==> config.mk <==
export PLATFORM = ihp-sg13g2
export DESIGN_NAME = lsu_unit
export DESIGN_NICKNAME = d
export VERILOG_FILES = /design/src/rtl/lsu_pkg.sv /design/src/rtl/lsu_align.sv /design/src/rtl/lsu_unit.sv
export SDC_FILE = /design/constraint.sdc
export NUM_CORES = 1
export LEC_CHECK = 0
export BUFFER_PORTS_ARGS = -buffer_cell sg13g2_buf_4
export CELL_PAD_IN_SITES_DETAIL_PLACEMENT = 1
export CELL_PAD_IN_SITES_GLOBAL_PLACEMENT = 1
export CORE_AREA = 18 18 164 167
export CTS_BUF_LIST = sg13g2_buf_2
export CTS_CLUSTER_SIZE = 6
export DETAILED_ROUTE_END_ITERATION = 8
export DIE_AREA = 0 0 182 185
export PLACE_DENSITY_LB_ADDON = 0.25
export RECOVER_POWER = 25
export REMOVE_ABC_BUFFERS = 1
export SYNTH_ARGS = -nofsm -noshare
export SYNTH_HDL_FRONTEND = slang
export SYNTH_HIERARCHICAL = 1
export SYNTH_SLANG_ARGS = --single-unit
==> constraint.sdc <==
create_clock -name clk -period 3.14 [get_ports clk]
set_input_delay 0.157 -clock clk [delete_from_list [all_inputs] [get_ports clk]]
set_output_delay 0.157 -clock clk [all_outputs]
set_load 0.05 [all_outputs]
==> src/rtl/lsu_pkg.sv <==
// Shared types and RV32I funct3 encodings for the load/store unit.
// LSU_MISALIGN_TRAP_EN selects trapping vs. force-aligning misaligned accesses.
`timescale 1ns/1ps
package lsu_pkg;

    typedef enum logic [1:0] {
        ST_IDLE = 2'd0,
        ST_REQ  = 2'd1,
        ST_DONE = 2'd2
    } lsu_state_t;

    typedef enum logic [1:0] {
        SZ_BYTE = 2'd0,
        SZ_HALF = 2'd1,
        SZ_WORD = 2'd2
    } lsu_size_t;

    localparam logic [2:0] LB  = 3'b000;
    localparam logic [2:0] LH  = 3'b001;
    localparam logic [2:0] LW  = 3'b010;
    localparam logic [2:0] LBU = 3'b100;
    localparam logic [2:0] LHU = 3'b101;
    localparam logic [2:0] SB  = 3'b000;
    localparam logic [2:0] SH  = 3'b001;
    localparam logic [2:0] SW  = 3'b010;

    // Only funct3[1:0] selects the size; the sign bit plays no part here.
    function automatic lsu_size_t decode_size(input logic is_store, input logic [2:0] f3);
        lsu_size_t sz;
        if (is_store) begin
            case ({1'b0, f3[1:0]})
                SB:      sz = SZ_BYTE;
                SH:      sz = SZ_HALF;
                SW:      sz = SZ_WORD;
                default: sz = SZ_WORD;
            endcase
        end else begin
            case (f3)
                LB, LBU: sz = SZ_BYTE;
                LH, LHU: sz = SZ_HALF;
                LW:      sz = SZ_WORD;
                default: sz = SZ_WORD;
            endcase
        end
        return sz;
    endfunction

endpackage

==> src/rtl/lsu_align.sv <==
// Byte-lane logic: store strobes and replication, load lane select and extension.
// Misalignment is reported here; the top decides whether to trap or proceed.
`timescale 1ns/1ps
module lsu_align
    import lsu_pkg::*;
#(
    parameter int WIDTH = 32
) (
    input  logic             is_store,
    input  logic [2:0]       funct3,
    input  logic [1:0]       offset,
    input  logic [WIDTH-1:0] wdata,
    input  logic [WIDTH-1:0] mem_rdata,
    output logic [1:0]       eff_offset,
    output logic             misaligned,
    output logic [3:0]       wstrb,
    output logic [WIDTH-1:0] wdata_rep,
    output logic [WIDTH-1:0] rdata_ext
);

    lsu_size_t   size;
    logic        sext;
    logic [7:0]  lane_b;
    logic [15:0] lane_h;

    always_comb begin
        size       = decode_size(is_store, funct3);
        sext       = ~funct3[2];
        eff_offset = offset;
        misaligned = 1'b0;
        wstrb      = 4'b1111;
        wdata_rep  = wdata;
        rdata_ext  = mem_rdata;
        lane_b     = mem_rdata[7:0];
        lane_h     = mem_rdata[15:0];
        case (size)
            SZ_BYTE: begin
                wstrb     = 4'b0001 << offset;
                wdata_rep = {4{wdata[7:0]}};
                lane_b    = mem_rdata[{offset, 3'b000} +: 8];
                rdata_ext = {{24{sext & lane_b[7]}}, lane_b};
            end
            SZ_HALF: begin
                misaligned = offset[0];
                eff_offset = {offset[1], 1'b0};
                wstrb      = 4'b0011 << {offset[1], 1'b0};
                wdata_rep  = {2{wdata[15:0]}};
                lane_h     = offset[1] ? mem_rdata[31:16] : mem_rdata[15:0];
                rdata_ext  = {{16{sext & lane_h[15]}}, lane_h};
            end
            default: begin
                misaligned = (offset != 2'b00);
                eff_offset = 2'b00;
            end
        endcase
    end

endmodule

==> src/rtl/lsu_unit.sv <==
// Single-outstanding load/store unit between the core and a word-wide memory port.
// Define LSU_MISALIGN_TRAP_EN to reject misaligned accesses instead of aligning them.
`timescale 1ns/1ps
// state   | meaning
// IDLE    | waiting for start; the only state where start is sampled
// REQ     | mem_req asserted, request fields held until mem_ready
// DONE    | one-cycle completion, done (and misalign) valid
module lsu_unit
    import lsu_pkg::*;
#(
    parameter int WIDTH = 32
) (
    input  logic             clk,
    input  logic             reset,
    input  logic             start,
    input  logic             is_store,
    input  logic [2:0]       funct3,
    input  logic [WIDTH-1:0] addr,
    input  logic [WIDTH-1:0] wdata,
    output logic             busy,
    output logic             done,
    output logic [WIDTH-1:0] rdata,
    output logic             misalign,
    output logic             mem_req,
    output logic             mem_we,
    output logic [WIDTH-1:0] mem_addr,
    output logic [WIDTH-1:0] mem_wdata,
    output logic [3:0]       mem_wstrb,
    input  logic             mem_ready,
    input  logic [WIDTH-1:0] mem_rdata
);

    lsu_state_t       state, state_nxt;
    logic [2:0]       funct3_q;
    logic [1:0]       offset_q;
    logic             trap;

    logic             al_is_store;
    logic [2:0]       al_funct3;
    logic [1:0]       al_offset;
    logic [1:0]       al_eff_offset;
    logic             al_misaligned;
    logic [3:0]       al_wstrb;
    logic [WIDTH-1:0] al_wdata;
    logic [WIDTH-1:0] al_rdata;

    // One aligner serves both phases: request encoding in IDLE, load extraction in REQ.
    always_comb begin
        al_is_store = is_store;
        al_funct3   = funct3;
        al_offset   = addr[1:0];
        if (state != ST_IDLE) begin
            al_is_store = mem_we;
            al_funct3   = funct3_q;
            al_offset   = offset_q;
        end
    end

    lsu_align #(.WIDTH(WIDTH)) u_align (
        .is_store   (al_is_store),
        .funct3     (al_funct3),
        .offset     (al_offset),
        .wdata      (wdata),
        .mem_rdata  (mem_rdata),
        .eff_offset (al_eff_offset),
        .misaligned (al_misaligned),
        .wstrb      (al_wstrb),
        .wdata_rep  (al_wdata),
        .rdata_ext  (al_rdata)
    );

`ifdef LSU_MISALIGN_TRAP_EN
    logic misalign_q;
    assign trap     = al_misaligned;
    assign misalign = done & misalign_q;

    always_ff @(posedge clk or posedge reset) begin
        if (reset) begin
            misalign_q <= 1'b0;
        end else if (state == ST_IDLE && start) begin
            misalign_q <= al_misaligned;
        end
    end
`else
    logic unused_misaligned;
    assign unused_misaligned = al_misaligned;
    assign trap              = 1'b0;
    assign misalign          = 1'b0;
`endif

    always_ff @(posedge clk or posedge reset) begin
        if (reset) begin
            state <= ST_IDLE;
        end else begin
            state <= state_nxt;
        end
    end

    always_comb begin
        state_nxt = state;
        case (state)
            ST_IDLE: if (start) state_nxt = trap ? ST_DONE : ST_REQ;
            ST_REQ:  if (mem_ready) state_nxt = ST_DONE;
            ST_DONE: state_nxt = ST_IDLE;
            default: state_nxt = ST_IDLE;
        endcase
    end

    assign busy = (state != ST_IDLE);
    assign done = (state == ST_DONE);

    always_ff @(posedge clk or posedge reset) begin
        if (reset) begin
            mem_req   <= 1'b0;
            mem_we    <= 1'b0;
            mem_addr  <= '0;
            mem_wdata <= '0;
            mem_wstrb <= 4'b0000;
            rdata     <= '0;
            funct3_q  <= 3'b000;
            offset_q  <= 2'b00;
        end else if (state == ST_IDLE && start) begin
            mem_req   <= ~trap;
            mem_we    <= is_store & ~trap;
            mem_addr  <= {addr[WIDTH-1:2], 2'b00};
            mem_wdata <= al_wdata;
            mem_wstrb <= (is_store && !trap) ? al_wstrb : 4'b0000;
            funct3_q  <= funct3;
            offset_q  <= al_eff_offset;
        end else if (state == ST_REQ && mem_ready) begin
            mem_req   <= 1'b0;
            mem_we    <= 1'b0;
            mem_wstrb <= 4'b0000;
            if (!mem_we) begin
                rdata <= al_rdata;
            end
        end
    end

endmodule
==> results.md <==
* Status: finished, violations left
* Failing checks: max-fanout violations
* GP Congestion at 0.583
* Area growth, synth to finish at 41.2%
* Measured slew at the worst slew-check pin at 0.369 ns
* IO Count at 209
* Final hold violation count at 0
* Setup bufs post-CTS at 0
* Drt drc at 0
* Static leakage at 573 nW
* Initial core utilization at 43.5%
* CTS sink count at 107
* Most frequent CP cell: mux2_1
* Clock Latency Late Sink at 0.36 ns
* Clock transition at path regs at 0.08 ns
* DIE AREA at 33,700 sq um
* CP max stage cell: mux2_1
* Final WL at 24.8 mm
* Design Power at 0.00664 W
* Max-cap violations at 0
* HP Start: mem_ready
* Largest net degree at the start of global routing at 17
* Power per cell area at 504 nW/um^2
* Syn avg cell area at 22.1 sq um
* CTS Buf Count at 17
* Period minus WS final at 1.82 ns
* RSZ-0062 raised after global routing: false
* Final worst-path cycle share at 58.1%
* FMAX at 0.548 GHz
* Initial antenna violation count at 0
* Slew headroom at 85.3%
* Worst EP arrival at 2.06 ns
* Placement Setup Slack at 1.34 ns
* WS Path Type: reg -> reg
* R2r worst-path depth at 9
* # nets final at 808
* Fillers at 1,251
* Setup Skew at 0.0130 ns
* Die span in y at 185 um
* Final setup viols at 0
* Vias at 4,177
* Via/cell ratio at 5.91
* Post-CTS resize count at 0
* CTS Buffer Depth at 2
* Placed wire-length estimate at 19.4 mm
* Die W at 182 um
* Crit path depth at 9
* Hold depth at 3
* Tap cells at 0
* Worst r2r dst: rdata[27]
* DR pass1 iterations at 4
* Delay-heaviest family, CP: multiplexers
* Vias in the first global route at 4,756
* RR Startpoint: state[1]
* GR Util All Layers at 10.0%
* Clock root buffer: buf_2
* Core Area at 21,400 sq um
* CP max FO at 8
* Element type at the critical path end: register
* Required time of the critical path at 3.38 ns
* Crit-path max cell delay at 0.27 ns
* Share of cells above drive strength 1 at 32.0%
* First-pass GRT wire length at 37.4 mm
* WP buf/inv at 3
* Final slew viol count at 0
* FP Rows at 39
* Pins over their fanout limit at 1
* TNS Setup at 0 ns
* Worst vdd ir at 0.00649 V
* DRT iter0 DRCs at 187
* Worst min path class: in -> reg
* PortBufs at 205
* H-Tree Level Count at 4
* CTS tree: built
* Post-Syn Area at 9340 sq um
* Critical path launch point type: register
* Global route overflow at 0
* Hold Path End: state[1]
* Detail Route Antenna Nets at 0
* Crit path setup slack, layout at 1.32 ns
* Ant. Diodes at 0
* Synth warn at 4
* Crit path cell chain: nor2_2 -> mux2_1 -> buf_1 -> mux2_1 -> inv_1 -> o21ai_1 -> buf_1 -> a21o_1 -> mux2_1
* Routed length per instance at 35.1 um
* Mapped Cells at 423
* R2R setup slack at 1.32 ns
layout by cell type, fill, tap and decap left out, drive strengths merged:
| cell | instances |
|---|---|
| nor2 | 6 |
| nand4 | 6 |
| tielo | 3 |
| buf | 272 |
| dlygate4sd2 | 1 |
| nor2b | 11 |
| dlygate4sd3 | 44 |
| nor3 | 1 |
| a22oi | 8 |
| o21ai | 26 |
| a21oi | 10 |
| inv | 17 |
| a21o | 18 |
| nand2b | 3 |
| nand2 | 26 |
| dfrbpq | 107 |
| nand3 | 17 |
| mux2 | 129 |
| and2 | 2 |
repair_timing:
item	in CTS	in global routing
setup endpoints to repair	0	0
hold buffers	44	0
endpoints found under the hold margin	46	0
flip-flops by register name (all words and copies together), names as in the netlist, 2 cells and up:
register   count
mem_wdata     32
funct3_q       3
state          2
mem_wstrb      4
mem_addr      30
offset_q       2
rdata         32
worst register-to-register path, stage by stage (launching register included):
cell,delay [ns]
dfrbpq_1,0.25
nor2_2,0.17
mux2_1,0.27
buf_1,0.21
mux2_1,0.21
inv_1,0.04
o21ai_1,0.15
buf_1,0.20
a21o_1,0.12
mux2_1,0.09
metal layers:
metal	share of wire (%)	wire (um)	vias up	GRT usage, %
Metal5	0.048	12	-	0
Metal1	-	-	2127	-
Metal2	54	13400	2001	25.5
Metal4	0.65	161	4	0
Metal3	45	11300	45	15.8
final cells by class:
class / instances / area (sq um) / area share [%]
Clock inverter: 5 / 27.2 / 0.206
Multi-Input combinational cell: 263 / 3610 / 27.4
Inverter: 12 / 65.3 / 0.495
Tie cell: 3 / 21.8 / 0.165
Clock buffer: 17 / 154 / 1.17
Timing Repair Buffer: 300 / 4060 / 30.8
Sequential cell: 107 / 5240 / 39.8
stage by stage:
step | hold slack [ns] | std cells | util (%) | instance area, sq um
floorplan | 0.256 | 385 | - | 8940
global placement | 0.294 | 641 | 57.3 | 12300
detailed placement | 0.296 | 641 | 57.3 | 12300
CTS | 0.0143 | 707 | 61.5 | 13200
global route | 0.00762 | 707 | 61.5 | 13200
finish | 0.0422 | 707 | 61.5 | 13200
power breakdown:
part / switching [W] / internal [W] / total (W)
sequential: 0.000266 / 0.00272 / 0.00299
combinational: 0.00187 / 0.00139 / 0.00325
clock: 0.000291 / 0.000111 / 0.000402
total: 0.00242 / 0.00422 / 0.00664
worst max path at each step:
stage	start	to	slack, ns
floorplan	reset	funct3_q[0]	0.94
global placement	state[1]	rdata[22]	1.43
CTS	state[1]	rdata[19]	1.30
finish	state[1]	rdata[27]	1.32
global route	state[1]	rdata[9]	1.15
detailed placement	state[1]	rdata[19]	1.34
(Power assumes the default switching activity.)
